This design was run with a modified .lib file in place of the original IHP SG13G2 PDK's. Gate delays, capacitances and power were changed (see the excerpt below), so these are not the results of the original IHP SG13G2. The PDK's .lef, .gds and wire RC files are unchanged.

<file path="src/rtl/sound_i2s_tx.sv">
// sound_i2s_tx: stereo I2S transmitter for the ABC80 sound path.
//
// Sample pairs enter through a small FIFO. One left/right pair is
// serialized per frame of 2*SLOT_W bit clocks, MSB first, and the
// per-frame strobe paces the sound generators.
//
// Ports:
//   clk        bit clock and system clock
//   rst_n      asynchronous active-low reset
//   s_valid    sample pair offered
//   s_ready    FIFO can accept a pair
//   s_left     left sample
//   s_right    right sample
//   mute       force transmitted data to zero (sampled at frame boundary)
//   i2s_dat    serial data, MSB first
//   i2s_lrck   word select: 0 = left slot, 1 = right slot
//   frame_stb  one-cycle pulse on the last clock of each frame
//   underrun   pulse with frame_stb when the FIFO was empty at the boundary
//
// Handshake: a pair is transferred on every rising clk edge where
// s_valid and s_ready are both high. s_ready depends only on the
// registered FIFO count, never on s_valid; s_valid may be raised or
// dropped freely, and the offered data is only consumed when accepted.

module sound_i2s_tx #(
  parameter int SAMPLE_W      = 14,
  parameter int SLOT_W        = 128,
  parameter int FIFO_DEPTH    = 4,
  parameter int SIGNED_IN     = 0,
  parameter int UNDERRUN_HOLD = 1
) (
  input  logic                clk,
  input  logic                rst_n,
  input  logic                s_valid,
  output logic                s_ready,
  input  logic [SAMPLE_W-1:0] s_left,
  input  logic [SAMPLE_W-1:0] s_right,
  input  logic                mute,
  output logic                i2s_dat,
  output logic                i2s_lrck,
  output logic                frame_stb,
  output logic                underrun
);

  localparam int CW   = $clog2(2 * SLOT_W);
  localparam int PW   = CW - 1;
  localparam int AW   = $clog2(FIFO_DEPTH);
  // Zero bits ahead of the sample in each slot: the I2S one-bit delay,
  // plus a 0 sign bit when the input is unsigned.
  localparam int LEAD = (SIGNED_IN != 0) ? 1 : 2;

  localparam logic [CW-1:0] CTR_LAST = CW'(2 * SLOT_W - 1);
  localparam logic [AW:0]   FULL     = (AW + 1)'(FIFO_DEPTH);

  logic [CW-1:0]       ctr;
  logic [PW-1:0]       pos;
  logic [AW:0]         count;
  logic [AW-1:0]       wr_ptr;
  logic [AW-1:0]       rd_ptr;
  logic [SAMPLE_W-1:0] mem_left  [FIFO_DEPTH];
  logic [SAMPLE_W-1:0] mem_right [FIFO_DEPTH];
  logic [SAMPLE_W-1:0] held_left;
  logic [SAMPLE_W-1:0] held_right;
  logic                mute_q;
  logic                fifo_empty;
  logic                push;
  logic                pop;
  logic [SLOT_W-1:0]   slot_word;

  // Everything below is decoded from registered state only.
  assign fifo_empty = (count == '0);
  assign s_ready    = (count != FULL);
  assign frame_stb  = (ctr == CTR_LAST);
  assign underrun   = frame_stb & fifo_empty;
  assign push       = s_valid & s_ready;
  assign pop        = frame_stb & ~fifo_empty;

  assign pos      = ctr[PW-1:0];
  assign i2s_lrck = ctr[CW-1];

  // Free-running frame counter; wraps naturally since 2*SLOT_W is a power of two.
  always_ff @(posedge clk or negedge rst_n) begin
    if (!rst_n) begin
      ctr <= '0;
    end else begin
      ctr <= ctr + CW'(1);
    end
  end

  // FIFO storage needs no reset: it is only read when count says it is valid.
  always_ff @(posedge clk) begin
    if (push) begin
      mem_left[wr_ptr]  <= s_left;
      mem_right[wr_ptr] <= s_right;
    end
  end

  always_ff @(posedge clk or negedge rst_n) begin
    if (!rst_n) begin
      wr_ptr <= '0;
      rd_ptr <= '0;
      count  <= '0;
    end else begin
      if (push) begin
        wr_ptr <= wr_ptr + AW'(1);
      end
      if (pop) begin
        rd_ptr <= rd_ptr + AW'(1);
      end
      case ({push, pop})
        2'b10:   count <= count + (AW + 1)'(1);
        2'b01:   count <= count - (AW + 1)'(1);
        default: count <= count;
      endcase
    end
  end

  // Frame-boundary update: load the next pair (or apply the underrun
  // policy) and latch mute so it covers exactly one whole frame.
  always_ff @(posedge clk or negedge rst_n) begin
    if (!rst_n) begin
      held_left  <= '0;
      held_right <= '0;
      mute_q     <= 1'b0;
    end else if (frame_stb) begin
      if (pop) begin
        held_left  <= mem_left[rd_ptr];
        held_right <= mem_right[rd_ptr];
      end else if (UNDERRUN_HOLD == 0) begin
        held_left  <= '0;
        held_right <= '0;
      end
      mute_q <= mute;
    end
  end

  // Slot word: leading zeros, sample, then zero padding to SLOT_W bits.
  always_comb begin
    slot_word = '0;
    slot_word[SLOT_W-1-LEAD -: SAMPLE_W] = i2s_lrck ? held_right : held_left;
  end

  // Bit SLOT_W-1-pos equals ~pos because SLOT_W is a power of two.
  assign i2s_dat = ~mute_q & slot_word[~pos];

endmodule

</file>
<file path="config.mk">
export PLATFORM = ihp-sg13g2
export DESIGN_NAME = sound_i2s_tx
export DESIGN_NICKNAME = d
export VERILOG_FILES = /design/src/rtl/sound_i2s_tx.sv
export SDC_FILE = /design/constraint.sdc
export NUM_CORES = 1
export LEC_CHECK = 0
export ABC_AREA = 1
export BUFFER_PORTS_ARGS = -buffer_cell sg13g2_buf_4
export CAP_MARGIN = 0
export CORE_AREA = 35 35 194 197
export DETAILED_ROUTE_END_ITERATION = 12
export DIE_AREA = 0 0 229 232
export LIB_FILES = /design/modified/sg13g2_stdcell_typ_1p20V_25C.lib
export PLACE_DENSITY = 0.74
export SLEW_MARGIN = 40
export SYNTH_ARGS = -nofsm -noshare
export SYNTH_HDL_FRONTEND = slang
export SYNTH_SLANG_ARGS = --single-unit
</file>
<file path="constraint.sdc">
create_clock -name clk -period 2 [get_ports clk]
set_input_delay 0.2 -clock clk [delete_from_list [all_inputs] [get_ports clk]]
set_output_delay 0.2 -clock clk [all_outputs]
set_load 0.01 [all_outputs]
</file>
<file path="ihp-sg13g2_excerpts/config.mk">
# Excerpt of ihp-sg13g2/config.mk
# The design's config.mk overrides what is set with ?=.
export DONT_USE_CELLS += \
sg13g2_lgcp_1 \
sg13g2_sighold \
sg13g2_slgcp_1 \
sg13g2_dfrbp_2
export IO_PLACER_V ?= Metal2
export IO_PLACER_H ?= Metal3
export MIN_ROUTING_LAYER    ?= Metal2
export MAX_ROUTING_LAYER    ?= Metal5
</file>
<file path="ihp-sg13g2_excerpts/tech.lef">
# Excerpt of ihp-sg13g2/lef/sg13g2_tech.lef
LAYER Metal2
  TYPE ROUTING ;
  DIRECTION VERTICAL ;
  PITCH 0.48 ;
  WIDTH 0.20 ;
END Metal2
LAYER Metal3
  TYPE ROUTING ;
  DIRECTION HORIZONTAL ;
  PITCH 0.42 ;
  WIDTH 0.20 ;
END Metal3
LAYER Metal4
  TYPE ROUTING ;
  DIRECTION VERTICAL ;
  PITCH 0.48 ;
  WIDTH 0.20 ;
END Metal4
LAYER Metal5
  TYPE ROUTING ;
  DIRECTION HORIZONTAL ;
  PITCH 0.42 ;
  WIDTH 0.20 ;
END Metal5
# Excerpt of ihp-sg13g2/lef/sg13g2_stdcell.lef
SITE CoreSite
  CLASS CORE ;
  SIZE 0.48 BY 3.78 ;
END CoreSite
</file>
<file path="ihp-sg13g2_excerpts/setRC.tcl">
# Excerpt of ihp-sg13g2/setRC.tcl
# Resistance in kohm and capacitance in pF, per um of wire. Final timing uses extracted values instead.
set_layer_rc -layer Metal2 -resistance 2.53519E-03 -capacitance 1.69121E-04
set_layer_rc -layer Metal3 -resistance 1.54329E-03 -capacitance 1.82832E-04
set_layer_rc -layer Metal4 -resistance 6.31424E-04 -capacitance 1.66454E-04
set_layer_rc -layer Metal5 -resistance 6.84051E-04 -capacitance 8.57431E-05
set_wire_rc -signal -resistance 2.07259E-03 -capacitance 1.73072E-04
set_wire_rc -clock -resistance 2.48603E-03 -capacitance 1.44812E-04
</file>
<file path="ihp-sg13g2_excerpts/modified/cells.lib">
/* Modified .lib (not the original IHP SG13G2 values) */
/* Excerpt of the modified library that the flow read. Cells: for some kinds of gate, the type with
   the most instances after synthesis of run 1. It also covers part of the worst setup path after
   synthesis of run 1. Delay tables are given for some arcs of that path, cut to the rows and
   columns near its slews and loads. Further tables are examples, with their first few index points
   only. Everything else is left out. */
/* /design/modified/sg13g2_stdcell_typ_1p20V_25C.lib (modified) */
library (sg13g2_stdcell_typ_1p20V_25C) {
  delay_model : table_lookup;
  capacitive_load_unit (1,pf);
  leakage_power_unit : "1pW";
  time_unit : "1ns";
  voltage_unit : "1V";
  input_threshold_pct_fall : 50;
  input_threshold_pct_rise : 50;
  nom_voltage : 1.2;
  output_threshold_pct_fall : 50;
  output_threshold_pct_rise : 50;
  slew_lower_threshold_pct_fall : 20;
  slew_lower_threshold_pct_rise : 20;
  slew_upper_threshold_pct_fall : 80;
  slew_upper_threshold_pct_rise : 80;
  power_lut_template (POWER_7x7ds1) {
    variable_1 : input_transition_time;
    variable_2 : total_output_net_capacitance;
  }
  lu_table_template (TIMING_DELAY_7x7ds1) {
    variable_1 : input_net_transition;
    variable_2 : total_output_net_capacitance;
  }
  power_lut_template (passive_POWER_7x1ds1) {
    variable_1 : input_transition_time;
  }
  cell (sg13g2_a21oi_1) {
    area : 9.072;
    cell_leakage_power : 84.713;
    pin (Y) {
      direction : "output";
      function : "!((A1*A2)+B1)";
      timing () {
        related_pin : "A1";
        timing_sense : negative_unate;
        timing_type : combinational;
        cell_rise (TIMING_DELAY_7x7ds1) {
          index_1 ("0.0186, 0.0966");
          index_2 ("0.001, 0.0234");
          values ( \
            "0.0741181, 0.282351", \
            "0.114784, 0.333636" \
          );
        }
      }
    }
    pin (A1) {
      direction : "input";
      capacitance : 0.00247141;
    }
    pin (A2) {
      direction : "input";
      capacitance : 0.00250058;
    }
    pin (B1) {
      direction : "input";
      capacitance : 0.0023602;
    }
  }
  cell (sg13g2_and3_1) {
    area : 12.7008;
    cell_leakage_power : 99.7302;
    pin (X) {
      direction : "output";
      function : "(A*B*C)";
      timing () {
        related_pin : "B";
        timing_sense : positive_unate;
        timing_type : combinational;
        cell_rise (TIMING_DELAY_7x7ds1) {
          index_1 ("0.0186, 0.0966");
          index_2 ("0.001, 0.0234");
          values ( \
            "0.0931585, 0.164098", \
            "0.121994, 0.193611" \
          );
        }
      }
    }
    pin (A) {
      direction : "input";
      capacitance : 0.00218072;
    }
    pin (B) {
      direction : "input";
      capacitance : 0.00216239;
    }
    pin (C) {
      direction : "input";
      capacitance : 0.00216933;
    }
  }
  cell (sg13g2_and3_2) {
    area : 12.7008;
    pin (X) {
      direction : "output";
      function : "(A*B*C)";
      timing () {
        related_pin : "A";
        timing_sense : positive_unate;
        timing_type : combinational;
        cell_rise (TIMING_DELAY_7x7ds1) {
          index_1 ("0.0186, 0.0966");
          index_2 ("0.001, 0.0468");
          values ( \
            "0.105335, 0.188601", \
            "0.137885, 0.221777" \
          );
        }
      }
    }
    pin (A) {
      direction : "input";
      capacitance : 0.00219684;
    }
    pin (B) {
      direction : "input";
      capacitance : 0.00217061;
    }
    pin (C) {
      direction : "input";
      capacitance : 0.00217394;
    }
  }
  cell (sg13g2_buf_2) {
    area : 9.072;
    cell_leakage_power : 119.82;
    pin (X) {
      direction : "output";
      function : "A";
    }
    pin (A) {
      direction : "input";
      capacitance : 0.00214779;
    }
  }
  cell (sg13g2_buf_8) {
    area : 23.5872;
    pin (X) {
      direction : "output";
      function : "A";
      timing () {
        related_pin : "A";
        timing_sense : positive_unate;
        timing_type : combinational;
        cell_rise (TIMING_DELAY_7x7ds1) {
          index_1 ("0.0186, 0.0966");
          index_2 ("0.001, 0.1872");
          values ( \
            "0.0893926, 0.205938", \
            "0.149886, 0.268312" \
          );
        }
      }
    }
    pin (A) {
      direction : "input";
      capacitance : 0.00702394;
    }
  }
  cell (sg13g2_dfrbpq_1) {
    area : 48.9888;
    cell_leakage_power : 627.935;
    pin (Q) {
      direction : "output";
      function : "IQ";
      timing () {
        related_pin : "CLK";
        timing_sense : non_unate;
        timing_type : rising_edge;
        cell_rise (TIMING_DELAY_7x7ds1) {
          index_1 ("0.0186, 0.0966, 0.174");
          index_2 ("0.001, 0.0234");
          values ( \
            "0.207895, 0.294669", \
            "0.257864, 0.345404", \
            "0.292004, 0.379383" \
          );
        }
      }
    }
    pin (CLK) {
      direction : "input";
      capacitance : 0.00221574;
      internal_power () {
        rise_power (passive_POWER_7x1ds1) {
          index_1 ("0.0186, 0.0966, 0.174");
          values ( \
            "0.00916884, 0.00884821, 0.00887013" \
          );
        }
      }
    }
    pin (D) {
      direction : "input";
      capacitance : 0.0011357;
    }
    pin (RESET_B) {
      direction : "input";
      capacitance : 0.00406933;
    }
    ff (IQ,IQN) {
      clear : "RESET_B'";
      clocked_on : "CLK";
      next_state : "D";
    }
  }
  cell (sg13g2_inv_1) {
    area : 5.4432;
    cell_leakage_power : 44.1022;
    pin (Y) {
      direction : "output";
      function : "!(A)";
      timing () {
        related_pin : "A";
        timing_sense : negative_unate;
        timing_type : combinational;
        cell_rise (TIMING_DELAY_7x7ds1) {
          index_1 ("0.0186, 0.0966, 0.174");
          index_2 ("0.001, 0.0234, 0.039");
          values ( \
            "0.0250889, 0.103574, 0.156327", \
            "0.0485967, 0.155402, 0.210257", \
            "0.0603403, 0.196457, 0.257709" \
          );
        }
      }
    }
    pin (A) {
      direction : "input";
      capacitance : 0.00197854;
    }
  }
  cell (sg13g2_mux2_1) {
    area : 18.144;
    cell_leakage_power : 322.704;
    pin (X) {
      direction : "output";
      function : "(!S*A0)+(S*A1)";
      timing () {
        related_pin : "A0";
        timing_sense : positive_unate;
        timing_type : combinational;
        cell_rise (TIMING_DELAY_7x7ds1) {
          index_1 ("0.0186, 0.0966, 0.174");
          index_2 ("0.001, 0.0234, 0.039");
          values ( \
            "0.100314, 0.189982, 0.246345", \
            "0.145406, 0.235497, 0.291982", \
            "0.176091, 0.267316, 0.323983" \
          );
        }
      }
    }
    pin (A0) {
      direction : "input";
      capacitance : 0.00208541;
    }
    pin (A1) {
      direction : "input";
      capacitance : 0.00216346;
    }
    pin (S) {
      direction : "input";
      capacitance : 0.00378773;
    }
  }
  cell (sg13g2_nand2_1) {
    area : 7.2576;
    cell_leakage_power : 60.1217;
    pin (Y) {
      direction : "output";
      function : "!(A*B)";
      timing () {
        related_pin : "B";
        timing_sense : negative_unate;
        timing_type : combinational;
        cell_fall (TIMING_DELAY_7x7ds1) {
          index_1 ("0.0186, 0.0966, 0.174");
          index_2 ("0.001, 0.0234");
          values ( \
            "0.0536432, 0.196108", \
            "0.0913324, 0.252542", \
            "0.113176, 0.300429" \
          );
        }
      }
      internal_power () {
        related_pin : "B";
        rise_power (POWER_7x7ds1) {
          index_1 ("0.0186, 0.0966, 0.174");
          index_2 ("0.001, 0.0234, 0.039");
          values ( \
            "0.00113171, 0.00121731, 0.00120299", \
            "0.0010432, 0.00113833, 0.00114134", \
            "0.0011107, 0.00110255, 0.00112408" \
          );
        }
      }
    }
    pin (A) {
      direction : "input";
      capacitance : 0.00274163;
    }
    pin (B) {
      direction : "input";
      capacitance : 0.00282921;
    }
  }
  cell (sg13g2_nand2b_1) {
    area : 9.072;
    pin (Y) {
      direction : "output";
      function : "!(!A_N*B)";
      timing () {
        related_pin : "A_N";
        timing_sense : positive_unate;
        timing_type : combinational;
        cell_rise (TIMING_DELAY_7x7ds1) {
          index_1 ("0.0966, 0.174, 0.3294");
          index_2 ("0.001, 0.0234, 0.039");
          values ( \
            "0.130725, 0.231772, 0.298645", \
            "0.162907, 0.264878, 0.331646", \
            "0.208253, 0.313652, 0.380285" \
          );
        }
      }
    }
    pin (A_N) {
      direction : "input";
      capacitance : 0.00213007;
    }
    pin (B) {
      direction : "input";
      capacitance : 0.0028741;
    }
  }
  cell (sg13g2_nor2_1) {
    area : 7.2576;
    cell_leakage_power : 91.2159;
    pin (Y) {
      direction : "output";
      function : "!(A+B)";
      timing () {
        related_pin : "A";
        timing_sense : negative_unate;
        timing_type : combinational;
        cell_rise (TIMING_DELAY_7x7ds1) {
          index_1 ("0.0186, 0.0966, 0.174");
          index_2 ("0.001, 0.0234");
          values ( \
            "0.0641803, 0.264563", \
            "0.100384, 0.312181", \
            "0.120056, 0.35373" \
          );
        }
      }
    }
    pin (A) {
      direction : "input";
      capacitance : 0.00218929;
    }
    pin (B) {
      direction : "input";
      capacitance : 0.00210172;
    }
  }
  cell (sg13g2_o21ai_1) {
    area : 9.072;
    cell_leakage_power : 135.505;
    pin (Y) {
      direction : "output";
      function : "!((A1+A2)*B1)";
      timing () {
        related_pin : "A1";
        timing_sense : negative_unate;
        timing_type : combinational;
        cell_rise (TIMING_DELAY_7x7ds1) {
          index_1 ("0.0186, 0.0966");
          index_2 ("0.001, 0.0234, 0.039");
          values ( \
            "0.100931, 0.337677, 0.499786", \
            "0.143976, 0.386608, 0.549145" \
          );
        }
      }
      internal_power () {
        related_pin : "B1";
        rise_power (POWER_7x7ds1) {
          index_1 ("0.0186, 0.0966, 0.174");
          index_2 ("0.001, 0.0234, 0.039");
          values ( \
            "0.00162257, 0.00211461, 0.00210731", \
            "0.00147563, 0.00188848, 0.00192582", \
            "0.00161769, 0.00174989, 0.00188053" \
          );
        }
      }
    }
    pin (A1) {
      direction : "input";
      capacitance : 0.00232637;
    }
    pin (A2) {
      direction : "input";
      capacitance : 0.00230501;
    }
    pin (B1) {
      direction : "input";
      capacitance : 0.00221464;
    }
  }
  cell (sg13g2_tiehi) {
    area : 7.2576;
    cell_leakage_power : 53.4208;
    pin (L_HI) {
      direction : "output";
      function : "1";
    }
  }
  cell (sg13g2_xnor2_1) {
    area : 14.5152;
    cell_leakage_power : 138.285;
    pin (Y) {
      direction : "output";
      function : "!(A^B)";
      timing () {
        related_pin : "B";
        timing_sense : non_unate;
        timing_type : combinational;
        cell_rise (TIMING_DELAY_7x7ds1) {
          index_1 ("0.0186, 0.0966");
          index_2 ("0.001, 0.0234");
          values ( \
            "0.054211, 0.207241", \
            "0.086755, 0.248656" \
          );
        }
      }
    }
    pin (A) {
      direction : "input";
      capacitance : 0.00432878;
    }
    pin (B) {
      direction : "input";
      capacitance : 0.003918;
    }
  }
}
</file>
The following results are with the modified .lib, not the original.
=== Word level (Yosys, flattened, before mapping) ===
Memories as Yosys holds them, arrays and structs flattened. A register that Yosys moved wholly into a read port is not among the register bits.
Cells that the tools add are included.

* Equality and inequality tests: 4
* Order comparisons: 1
* Reductions and logical operators: 5
* Multiplexer cells: 6
* Bitwise operators: 7
* Add/sub/neg operators: 5

{| class="wikitable"
|+ Operators by type and width
! kind !! count
|-
| $mux W14 || 1
|-
| $add A8 B1 Y8 const B || 1
|-
| $eq A8 B8 Y1 const B || 1
|-
| $lt A7 B8 Y1 const B || 1
|-
| $bmux W1 S7 || 1
|-
| $not A7 Y7 || 1
|-
| $pmux W3 S2 || 1
|-
| $add A2 B1 Y2 const B || 2
|-
| $and A1 B1 Y1 || 4
|-
| $add A3 B1 Y3 const B || 1
|-
| $logic_not A3 Y1 || 1
|-
| $mux W1 || 3
|-
| $ne A3 B3 Y1 const B || 1
|-
| $sub A3 B1 Y3 const B || 1
|-
| $eq A2 B1 Y1 const B || 1
|-
| $eq A2 B2 Y1 const B || 1
|-
| $logic_not A1 Y1 || 2
|-
| $not A1 Y1 || 2
|-
| $reduce_and A2 Y1 || 1
|-
| $reduce_bool A2 Y1 || 1
|}

* Output and inout port bits: 5
* Register bits after elaboration: 16
* Memories: 2
* Bits of input ports: 32
* Word-level logic and storage cells: 35
* Bits in writable memories: 112

{| class="wikitable"
|+ Memory list
! memory !! depth !! width !! read ports !! clocked after memory_dff !! wr ports !! RTL line !! source
|-
| mem_left || 4 || 14 || 1 || 1 || 1 || 60 || <nowiki>logic [SAMPLE_W-1:0] mem_left [FIFO_DEPTH];</nowiki>
|-
| mem_right || 4 || 14 || 1 || 1 || 1 || 61 || <nowiki>logic [SAMPLE_W-1:0] mem_right [FIFO_DEPTH];</nowiki>
|}

=== Logic depth before layout (Yosys ltp) ===
Gate-level depths: netlist of run 1.

* Word-level depth: 5
* Depth in mapped cells: 11
* Gate-level depth less buffers: 10

=== Least setup slack after synthesis of run 1 ===
OpenSTA, ideal clock, no wires.

* Path kind: register to register
* From: reg ctr[1]
* To: reg count[1]
* Arrival: 1.426 ns
* Library setup time: 0.174 ns
* Buffers on the path: 3
* Path slack: 0.400 ns
* Clock period less this slack: 1.600 ns
* Cell stages (with the launch flop): 11
* Required time: 1.826 ns
* Path through: dfrbpq_1 > buf_8 > and3_1 > buf_8 > and3_2 > and3_1 > and3_1 > buf_8 > xnor2_1 > nand2b_1 > nand2_1

* Longest elaborated chain between the ends: 4
* Elaborated cells between the ends (all ways): 6
* Classes of those cells: eq/ne (3); mux (1); bitwise (1); reduce/logical (1)

{| class="wikitable"
|+ Ends and longest elaborated chain
! item !! RTL line !! source
|-
| start: declaration || 55 || <nowiki>logic [CW-1:0] ctr;</nowiki>
|-
| start signal: assignment || 86 || <nowiki>ctr <= ctr + CW'(1);</nowiki>
|-
| $eq A8 B8 Y1 (*) || 73 || <nowiki>assign frame_stb = (ctr == CTR_LAST);</nowiki>
|-
| $and A1 B1 Y1 (*) || 76 || <nowiki>assign pop = frame_stb & ~fifo_empty;</nowiki>
|-
| $eq A2 B1 Y1 / $eq A2 B2 Y1 (equally long branches) || 110 || <nowiki>case ({push, pop})</nowiki>
|-
| $pmux W3 S2 / $reduce_bool A2 Y1 (equally long branches) || n/a ||
|-
| end signal: assignment || 111 || <nowiki>2'b10: count <= count + (AW + 1)'(1);</nowiki>
|-
| end signal: assignment || 112 || <nowiki>2'b01: count <= count - (AW + 1)'(1);</nowiki>
|-
| end signal: assignment || 113 || <nowiki>default: count <= count;</nowiki>
|-
| end: declaration || 57 || <nowiki>logic [AW:0] count;</nowiki>
|}

Mark *: on every way between the ends. The rest lies on a longest branch, timed or not.
A chain may end at the register's enable or synchronous reset.

=== Worst setup path in the final report of run 1 ===
* From: reg ctr[7]
* To: out i2s_dat

* Longest elaborated chain between the ends: 4

{| class="wikitable"
|+ Ends and longest elaborated chain
! item !! RTL line !! source
|-
| $mux W14 || 140 || <nowiki>slot_word[SLOT_W-1-LEAD -: SAMPLE_W] = i2s_lrck ? held_right : held_left;</nowiki>
|-
| $bmux W1 S7 || 144 || <nowiki>assign i2s_dat = ~mute_q & slot_word[~pos];</nowiki>
|-
| $mux W1 (implied by the code) || 144 ||
|-
| $and A1 B1 Y1 || 144 ||
|-
| end: declaration || 39 || <nowiki>output logic i2s_dat,</nowiki>
|}

Every way passes these cells. The select of a mux whose other input is x is not followed.

=== The excerpt's cells in the synthesized netlist of run 1 ===
{| class="wikitable"
|+ Cells by type
! cell !! count !! area of all instances (um^2)
|-
| nand2_1 || 174 || 1262.8
|-
| dfrbpq_1 || 156 || 7642.3
|-
| o21ai_1 || 156 || 1415.2
|-
| inv_1 || 131 || 713.1
|-
| a21oi_1 || 74 || 671.3
|-
| nor2_1 || 36 || 261.3
|-
| buf_2 || 21 || 190.5
|-
| buf_8 || 13 || 306.6
|-
| xnor2_1 || 8 || 116.1
|-
| and3_1 || 5 || 63.5
|-
| nand2b_1 || 4 || 36.3
|-
| mux2_1 || 2 || 36.3
|-
| and3_2 || 1 || 12.7
|-
| tiehi || 1 || 7.3
|-
| types not in the excerpt (15) || 78 || 844.5
|-
| total || 860 || 13579.7
|}

=== Cell delays on the worst setup path before layout of run 1 ===
OpenSTA, ideal clock, no wires.

* Path kind: register to register
* Launch clock arrival: 0.0000 ns

{| class="wikitable"
|+ Arcs
! cell !! timing arc !! edge in and out !! input slew (ns) !! fanout !! output load (pF) !! arc delay (ns)
|-
| dfrbpq_1 || CLK to Q || rise to rise || 0.0000 || 1 || 0.0071 || 0.2197
|-
| buf_8 || A to X || rise to rise || 0.0542 || 6 || 0.0165 || 0.1268
|-
| and3_1 || B to X || rise to rise || 0.0376 || 1 || 0.0071 || 0.1197
|-
| buf_8 || A to X || rise to rise || 0.0454 || 4 || 0.0108 || 0.1163
|-
| and3_2 || A to X || rise to rise || 0.0325 || 3 || 0.0084 || 0.1245
|-
| and3_1 || A to X || rise to rise || 0.0419 || 2 || 0.0061 || 0.1097
|-
| and3_1 || A to X || rise to rise || 0.0418 || 1 || 0.0071 || 0.1129
|-
| buf_8 || A to X || rise to rise || 0.0452 || 7 || 0.0252 || 0.1253
|-
| xnor2_1 || B to Y || rise to rise || 0.0435 || 3 || 0.0116 || 0.1382
|-
| nand2b_1 || A_N to Y || rise to rise || 0.1539 || 1 || 0.0029 || 0.1634
|-
| nand2_1 || B to Y || rise to fall || 0.0500 || 1 || 0.0011 || 0.0698
|}

* Arrival: 1.4263 ns
* Required time: 1.8262 ns
* Path slack: 0.3999 ns

The following results are with the modified .lib, not the original.
==> flow_summary_export.csv, run 1 <==
group,metric,value,unit
status,status,"complete, but fails checks",
status,violations,"fanout limit, setup timing",
floorplan,die_h,232,um
worst_setup_path,critical_path_arrival,2.10,ns
grt,grt_pass1_vias,6183,
timing,hold_violations,0,
yosys,synth_seq_area_share,0.563,
final_layout,synthToLayoutAreaGrowth,26.7,%
timing,fin_crit_sh,1.15,
grt,grt.total_usage,0.0607,
yosys,synthCells,860,
yosys,yosysTopAreaCell,"dfrbpq_1",
yosys,synth_area_leaders,"dfrbpq_1, o21ai_1, nand2_1",
power_and_ir_drop,p_leak,576,nW
floorplan,dieArea,0.0531,mm^2
power_and_ir_drop,p_total,6.15,mW
final_layout,fillers,1176,
floorplan,start_util,0.538,
yosys,avgSynthCellArea,15.8,um^2
yosys,ys_ff_latch,156,
detailed_routing,via_per_inst,5.38,
detailed_routing,wl_metal3,10100,um
final_layout,fin_area,0.0172,mm^2
placement,portBuffers,36,
yosys,ys_warn_count,1,
timing,relSlewSlack,0.863,
clocking,clock_path_buffers,3,
final_layout,num_antenna_cells,0,
timing,setup_viol,1,
clocking,root_buffer,"buf_8",
worst_setup_path,path_cells,"buf_8, buf_1, o21ai_1, nand3_1, o21ai_1, o21ai_1, and2_1, buf_4",
detailed_routing,wl_metal4,732,um
timing,drv_fanout,1,
yosys,netlist_area,0.0136,mm^2
placement,hpwl,17400,um
worst_setup_path,slowest_delay,0.27,ns
timing,fin_skew,0.00769,ns
clocking,clkLatencyLatePin,0.60,ns
worst_setup_path,critPathLaunchType,"flop",
timing,fmax,435,MHz
worst_setup_path,worstPathRequired,1.80,ns
clocking,htree_levels,5,
worst_setup_path,cp_common_cell,"o21ai_1",
timing,fin_ws,-0.299,ns
timing,layout_min_cycle_time,2.30,ns
clocking,cts_tree,"done",
timing,finalMaxSlewViolations,0,
worst_setup_path,path_delay_family,"compound AO/OA/AOI/OAI gates",
grt,gr-total-overflow,0,
detailed_routing,avgRoutedWirePerCell,21.0,um
detailed_routing,drcViolationCount,0,
floorplan,taps,0,
power_and_ir_drop,power.density,357,mW/mm^2
clocking,cts.clk_slew.worst_paths,0.04,ns
timing,tightest_slew,0.343,ns
grt,antenna_found_initial,0,
final_layout,final_util,0.682,
job,cap_viol_max_count,0,
grt,grt_pass1_wl,38100,um
worst_setup_path,slowest_stage,"dfrbpq_2",
worst_setup_path,critPathMaxFanout,8,
floorplan,die_x,229,um
worst_hold_path,worstHoldPathType,"flop to flop",
yosys,synth_top_area_share,0.563,
placement,dpl-instance-area,0.0149,mm^2
detailed_routing,wl,24000,um
worst_setup_path,crit_type,"flop to output pin",
detailed_routing,drt-pass1-iter-count,4,
detailed_routing,metal2_length,13100,um
clocking,clock-sinks,156,
clocking,cts-buffers-inserted,49,
detailed_routing,ant_nets,0,
floorplan,core,0.0252,mm^2
floorplan,ioPinCount,37,
floorplan,rows,42,
final_layout,nets,1169,
placement,gp_congestion,0.494,
worst_setup_path,cp_num_buf_inv,3,
timing,grt_setup_unrepaired,"yes",
yosys,synth_cell_type_count,29,
detailed_routing,num_vias,6127,
final_layout,drive_above_1_share,0.133,
worst_setup_path,cp-end-kind,"output pin",
grt,grt_max_degree,17,
yosys,synth_ff_type,"dfrbpq_1",
detailed_routing,drt_iter0_drc,248,
power_and_ir_drop,peakVddDrop,6.71,mV
## per-stage QoR
step / hold WS [ns] / setup TNS [ns] / instances / worst slack (ns)
6_report: 0.391 / -0.299 / 1139 / -0.299
5_1_grt: 0.408 / -0.581 / 1139 / -0.474
4_1_cts: 0.387 / -0.256 / 1134 / -0.256
3_5_place_dp: 0.367 / 0 / 1050 / 0.0917
3_3_place_gp: 0.365 / 0 / 1050 / 0.154
2_1_floorplan: 0.329 / 0 / 971 / 0.400
## report_power, final
group	internal (mW)	switching, mW	total [mW]
clock network	1.79	0.900	2.69
registers	3.35	0	3.35
logic	0.0478	0.0592	0.107
total	5.19	0.959	6.15
## cell type report
cell class	count	area, um^2	share of cell area
sequential	156	7650	0.445
tie	112	813	0.0473
clock buffer	53	1540	0.0896
timing repair buffer	172	1940	0.113
inverter	132	729	0.0424
multi-input combinational	514	4530	0.263
## sequential cells by signal (all words and copies together), names as in the netlist
name and flops:
count 3, ctr 8, held_left 14, held_right 14, mem_left 56, mem_right 56, mute_q 1, rd_ptr 2
wr_ptr 2
## per-layer routing
metal   share of wire  vias up  GRT usage
Metal5              0        -          0
Metal3           0.42      135     0.0952
Metal1              -     3331          -
Metal4          0.031        0   0.000241
Metal2           0.55     2661      0.153
## cell usage after synthesis, types with 2 or more instances
master / instances
a21oi_1: 74
nor2_2: 3
nand2_2: 4
buf_1: 13
and2_1: 4
nor2_1: 36
nand2b_1: 4
a22oi_1: 28
buf_4: 10
xor2_1: 4
buf_8: 13
and3_1: 5
nor2b_1: 3
inv_1: 131
o21ai_1: 156
nor3_2: 2
buf_2: 21
nand2_1: 174
xnor2_1: 8
dfrbpq_1: 156
mux2_1: 2
nand3_1: 2
## final timing paths
path / to / slack (ns) / startpoint / depth (start not counted)
worst max-delay path: i2s_dat / -0.30 / ctr[7] / 8
worst min register to register: ctr[5] / 0.39 / ctr[5] / 1
worst min-delay path: ctr[5] / 0.39 / ctr[5] / 1
min in group asynchronous: ctr[3] / 0.54 / rst_n / 2
max in group asynchronous: held_right[8] / 0.73 / rst_n / 4
worst max register to register: held_right[3] / 0.08 / ctr[0] / 8
## placed cells by master (no fill, tap or decap), drive strengths merged, types with 2 or more instances in the layout
cell	netlist	routed
nand2b	4	4
and3	6	6
mux2	2	2
o21ai	156	156
and2	4	4
a21oi	74	74
buf	57	194
dlygate4sd3	0	31
dfrbpq	156	156
nor2b	3	3
a22oi	28	28
xor2	4	4
nor3	3	3
nand2	178	178
inv	132	132
xnor2	8	8
nand3	2	2
nor2	39	39
tiehi	1	112
## worst register-to-register path, stage by stage, from the launching register on
cell and delay [ns]:
dfrbpq_2 0.29, and3_2 0.17, and3_2 0.14, and3_1 0.13
and3_1 0.21, buf_2 0.22, buf_1 0.26, nor2_1 0.13
a21oi_1 0.16
## timing repair
action | 4_1_cts | 5_1_grt
endpoints found under the setup margin | 2 | 79
hold buffers | 31 | 0
gates resized for setup | 20 | 29
pin swaps | 5 | 8
gates cloned | 0 | 0
endpoints found under the hold margin | 117 | 0
setup buffers | 0 | 5
## kinds of logic (layout without fill, tap and decap cells)
group,after synthesis,after routing,synth area share
AO/OA/AOI/OAI,258,258,0.176
XOR/XNOR,12,12,0.0128
buffers and inverters,189,357,0.107
flip-flops,156,156,0.563
multiplexers,2,2,0.00267
other,1,112,0.000534
AND/OR/NAND/NOR,242,242,0.138
(Power assumes the default switching activity.)
==> run 2: changes to the inputs <==
--- a/config.mk
+++ b/config.mk
@@ -13,6 +13,7 @@
 export DIE_AREA = 0 0 229 232
 export LIB_FILES = /design/modified/sg13g2_stdcell_typ_1p20V_25C.lib
 export PLACE_DENSITY = 0.74
+export RECOVER_POWER = 100
 export SLEW_MARGIN = 40
 export SYNTH_ARGS = -nofsm -noshare
 export SYNTH_HDL_FRONTEND = slang
The following results are with the modified .lib, not the original.
==> run 2 against run 1 <==
The flow still finishes with violations (fanout limit, setup timing). Fmax about the same. Clock-buffer cell count unchanged. Utilization decreased by 0.11 points. Largest cell class unchanged. Largest power group unchanged.
==> flow_summary_export.csv, run 2 (synthesized netlist as in run 1, its figures left out) <==
group,metric,value,unit
timing,finalMaxSlewViolations,0,
timing,tightest_slew,0.342,ns
timing,grt_setup_unrepaired,"yes",
worst_setup_path,critPathMaxFanout,8,
final_layout,final_common_cell,"nand2_1",
worst_hold_path,min_from,"ctr[5]",
worst_hold_path,worstHoldPathType,"flop to flop",
power_and_ir_drop,p_leak,577,nW
floorplan,start_util,0.538,
clocking,clock_path_buffers,3,
worst_setup_path,reg2reg_slack,-0.10,ns
worst_setup_path,crit_type,"flop to output pin",
timing,setup_viol,18,
worst_setup_path,critical_path_arrival,2.10,ns
timing,relSlewSlack,0.864,
final_layout,fin_area,0.0172,mm^2
worst_setup_path,worstPathRequired,1.80,ns
job,cap_viol_max_count,0,
clocking,clkLatencyLatePin,0.60,ns
floorplan,core,0.0252,mm^2
detailed_routing,wl,24000,um
detailed_routing,drcViolationCount,0,
timing,hold_violations,0,
clocking,clock-sinks,156,
timing,drv_fanout,1,
timing,fin_ws,-0.296,ns
timing,fin_crit_sh,1.15,
timing,setup_tns,-1.16,ns
floorplan,die_x,229,um
floorplan,dieArea,0.0531,mm^2
worst_setup_path,cp-end-kind,"output pin",
timing,layout_min_cycle_time,2.30,ns
grt,grt_pass1_vias,6183,
grt,grt_pass1_wl,38100,um
timing,worst_hold_slack,0.390,ns
placement,hpwl,17400,um
final_layout,drive_above_1_share,0.126,
detailed_routing,drt-pass1-iter-count,4,
grt,antenna_found_initial,0,
clocking,htree_levels,5,
floorplan,rows,42,
status,violations,"fanout limit, setup timing",
power_and_ir_drop,power.density,358,mW/mm^2
floorplan,taps,0,
placement,portBuffers,36,
power_and_ir_drop,p_total,6.15,mW
clocking,cts.clk_slew.worst_paths,0.04,ns
detailed_routing,ant_nets,0,
clocking,root_buffer,"buf_8",
final_layout,largestRegisters,"mem_left (56), mem_right (56)",
grt,grt.total_usage,0.0607,
placement,gp_congestion,0.494,
clocking,cts_tree,"done",
worst_setup_path,r2r_start,"count[0]",
detailed_routing,num_vias,6151,
clocking,cts-buffers-inserted,49,
floorplan,die_h,232,um
final_layout,nets,1169,
final_layout,num_antenna_cells,0,
worst_setup_path,crit_start,"ctr[7]",
grt,grt_max_degree,17,
final_layout,final_cell_mix,"nand2_1, o21ai_1, dfrbpq_1, inv_1, tiehi",
power_and_ir_drop,peakVddDrop,6.73,mV
worst_setup_path,critPathLaunchType,"flop",
timing,fin_skew,0.00744,ns
placement,dpl-instance-area,0.0149,mm^2
detailed_routing,via_per_inst,5.40,
detailed_routing,drt_iter0_drc,253,
grt,gr-total-overflow,0,
detailed_routing,avgRoutedWirePerCell,21.0,um
status,status,"complete, but fails checks",
timing,fmax,435,MHz
floorplan,ioPinCount,37,
final_layout,synthToLayoutAreaGrowth,26.5,%
==> run 2: changes by cell type in the layout (fill, tap and decap cells not counted) <==
cell     before  now
buf_1        71   75
buf_2        32   29
and3_1        3    5
and3_2        3    1
buf_4        36   35
nand2_1     171  172
nand2_2       7    6
nor2_1       35   36
nor2_2        4    3
nor3_1        0    1
nor3_2        3    2
==> run 2: final timing paths <==
| check | end | cells past startpoint |
|---|---|---|
| max | i2s_dat | 8 |
| min | ctr[5] | 1 |
| max reg2reg | mem_left[0][7] | 8 |
| min reg2reg | ctr[5] | 1 |
| max in group asynchronous | held_right[8] | 4 |
| min in group asynchronous | ctr[3] | 2 |
==> run 2: area by class of cell <==
type / count / area [um^2]
clock buffers: 53 / 1540
fillers: 1178 / 8050
inverters: 132 / 729
multi-input cells: 514 / 4510
flip-flops and latches: 156 / 7650
tie cells: 112 / 813
repair buffers: 172 / 1930
==> run 2: critical path, stage by stage (launching register included) <==
cell and delay, ns:
dfrbpq_2 0.27, buf_8 0.16, buf_1 0.14, o21ai_1 0.18, nand3_1 0.18, o21ai_1 0.18, o21ai_1 0.17, and2_1 0.10
buf_4 0.12
==> run 2: metrics by stage <==
step	setup WS [ns]	instances	utilization
after floorplan	0.400	971	-
after global placement	0.154	1050	0.592
after detailed placement	0.0917	1050	0.592
after CTS	-0.256	1134	0.676
after global routing	-0.474	1139	0.681
final	-0.296	1139	0.681
==> run 2: routing by layer <==
metal | wire length [um] | up-vias | track usage
Metal5 | 0 | - | 0
Metal2 | 13000 | 2671 | 0.153
Metal3 | 10100 | 148 | 0.0952
Metal4 | 869 | 0 | 0.000241
Metal1 | - | 3332 | -
==> run 2: repair_timing <==
item                                    in CTS  in global routing
pin swaps                                    5                  8
resized for setup                           20                 29
hold endpoints to repair                   117                  0
hold buffers                                31                  0
setup buffers                                0                  5
endpoints found under the setup margin       2                 79
==> run 2: power breakdown <==
part           switching, mW  internal [mW]
logic                 0.0591         0.0472
registers                  0           3.35
clock network          0.902           1.79
==> run 3: changes to the inputs <==
--- a/config.mk
+++ b/config.mk
@@ -14,6 +14,7 @@
 export LIB_FILES = /design/modified/sg13g2_stdcell_typ_1p20V_25C.lib
 export PLACE_DENSITY = 0.74
 export RECOVER_POWER = 100
+export SKIP_LAST_GASP = 1
 export SLEW_MARGIN = 40
 export SYNTH_ARGS = -nofsm -noshare
 export SYNTH_HDL_FRONTEND = slang
The following results are with the modified .lib, not the original.
==> run 3 against run 2 <==
The flow still finishes with violations (fanout limit, setup timing). Total power hardly changed. Via count is 0.15% higher. Cell count stayed put. Sequential power hardly changed. Global-route usage stayed put. Clock skew hardly changed. Clock-buffer cell count stayed put. First-iteration DRC count is 3.2% lower. Worst hold slack worse by 0.00079 ns. Critical path depth stayed put. Critical endpoint unchanged. Largest power group unchanged. Highest routed layer is now Metal5.
==> flow_summary_export.csv, run 3 (synthesized netlist as in run 1, its figures left out) <==
group,metric,value,unit
status,status,"complete, but fails checks",
status,violations,"fanout limit, setup timing",
floorplan,core,0.0252,mm^2
worst_setup_path,critical_path_arrival,2.09,ns
detailed_routing,num_vias,6160,
final_layout,final_cell_mix,"nand2_1, o21ai_1, dfrbpq_1, inv_1, tiehi",
floorplan,ioPinCount,37,
worst_setup_path,cp_num_buf_inv,3,
final_layout,fin_area,0.0172,mm^2
job,cap_viol_max_count,0,
floorplan,taps,0,
floorplan,start_util,0.538,
grt,grt_max_degree,17,
final_layout,final_common_cell,"nand2_1",
worst_hold_path,whs_path_depth,1,
floorplan,dieArea,0.0531,mm^2
grt,grt_pass1_wl,38100,um
placement,portBuffers,36,
worst_setup_path,slowest_stage,"dfrbpq_2",
timing,fin_skew,0.00763,ns
clocking,clock-sinks,156,
power_and_ir_drop,peakVddDrop,6.72,mV
timing,drv_fanout,1,
timing,hold_violations,0,
power_and_ir_drop,power.density,358,mW/mm^2
clocking,cts_tree,"done",
detailed_routing,drt-pass1-iter-count,4,
timing,fin_ws,-0.288,ns
timing,fin_crit_sh,1.14,
final_layout,largestRegisters,"mem_left (56), mem_right (56)",
placement,dpl-instance-area,0.0149,mm^2
worst_setup_path,crit_cells,8,
power_and_ir_drop,p_leak,577,nW
floorplan,rows,42,
placement,hpwl,17400,um
timing,finalMaxSlewViolations,0,
timing,grt_setup_unrepaired,"yes",
grt,grt_pass1_vias,6183,
floorplan,die_x,229,um
worst_setup_path,ff2ff_path_depth,8,
detailed_routing,ant_nets,0,
grt,gr-total-overflow,0,
worst_setup_path,slowest_delay,0.27,ns
worst_setup_path,path_cells,"buf_8, buf_1, o21ai_1, nand3_1, o21ai_1, o21ai_1, and2_1, buf_4",
detailed_routing,wl,24000,um
clocking,cts.clk_slew.worst_paths,0.04,ns
detailed_routing,drt_iter0_drc,245,
final_layout,drive_above_1_share,0.126,
power_and_ir_drop,p_total,6.15,mW
clocking,htree_levels,5,
timing,setup_viol,17,
worst_setup_path,critPathLaunchType,"flop",
timing,relSlewSlack,0.865,
final_layout,fillers,1178,
final_layout,nets,1169,
timing,fmax,437,MHz
worst_setup_path,cp_common_cell,"o21ai_1",
grt,grt.total_usage,0.0607,
worst_setup_path,path_delay_family,"compound AO/OA/AOI/OAI gates",
final_layout,num_antenna_cells,0,
detailed_routing,avgRoutedWirePerCell,21.1,um
worst_setup_path,critPathMaxFanout,8,
worst_setup_path,crit_type,"flop to output pin",
floorplan,die_h,232,um
clocking,clock_path_buffers,3,
placement,gp_congestion,0.494,
worst_setup_path,cp-end-kind,"output pin",
clocking,cts-buffers-inserted,49,
final_layout,multi_input_area,0.00451,mm^2
timing,layout_min_cycle_time,2.29,ns
detailed_routing,via_per_inst,5.41,
timing,tightest_slew,0.338,ns
detailed_routing,drcViolationCount,0,
final_layout,register_area,0.00765,mm^2
worst_setup_path,worstPathRequired,1.80,ns
clocking,clkLatencyLatePin,0.60,ns
final_layout,synthToLayoutAreaGrowth,26.5,%
worst_hold_path,worstHoldPathType,"flop to flop",
grt,antenna_found_initial,0,
clocking,root_buffer,"buf_8",
## run 3: cell counts in the layout (fill, tap and decap cells not counted)
No cell type changed its count.
## run 3: metrics by stage
stage                     TNS (ns)  cells  setup WS, ns  hold slack, ns   util
after global placement           0   1050         0.154           0.365  0.592
after detailed placement         0   1050        0.0917           0.367  0.592
after CTS                   -0.256   1134        -0.256           0.387  0.676
final                        -1.09   1139        -0.288           0.389  0.681
after floorplan                  0    971         0.400           0.329      -
after global routing        -14.62   1139        -0.474           0.408  0.681
## run 3: routing by layer
layer	GRT usage	routed length (um)	up-vias
Metal5	0	10	-
Metal4	0.000241	706	2
Metal3	0.0952	10100	154
Metal2	0.153	13100	2674
Metal1	-	-	3330
## run 3: cell type report
type                            count  share of cell area
Sequential cell                   156               0.445
Multi-Input combinational cell    514               0.263
Timing Repair Buffer              172               0.112
Clock buffer                       53              0.0897
Tie cell                          112              0.0473
Inverter                          132              0.0425
## run 3: path summary, 6_finish.rpt
| kind | from | to | slack (ns) |
|---|---|---|---|
| max | ctr[7] | i2s_dat | -0.29 |
| min | ctr[5] | ctr[5] | 0.39 |
| max reg2reg | count[0] | mem_left[0][7] | -0.10 |
| min reg2reg | ctr[5] | ctr[5] | 0.39 |
| max in group asynchronous | rst_n | held_right[8] | 0.40 |
| min in group asynchronous | rst_n | ctr[3] | 0.73 |
## run 3: power by group
part / total [mW] / internal, mW / switching, mW
Clock: 2.69 / 1.79 / 0.903
Sequential: 3.35 / 3.35 / 0
Combinational: 0.106 / 0.0472 / 0.0590
Total: 6.15 / 5.19 / 0.962
## run 3: timing repair
| item | 4_1_cts | 5_1_grt |
|---|---|---|
| hold buffers | 31 | 0 |
| hold endpoints to repair | 117 | 0 |
| setup buffers | 0 | 5 |
| endpoints found under the setup margin | 2 | 79 |
| pin swaps | 5 | 7 |
| gates resized for setup | 20 | 29 |
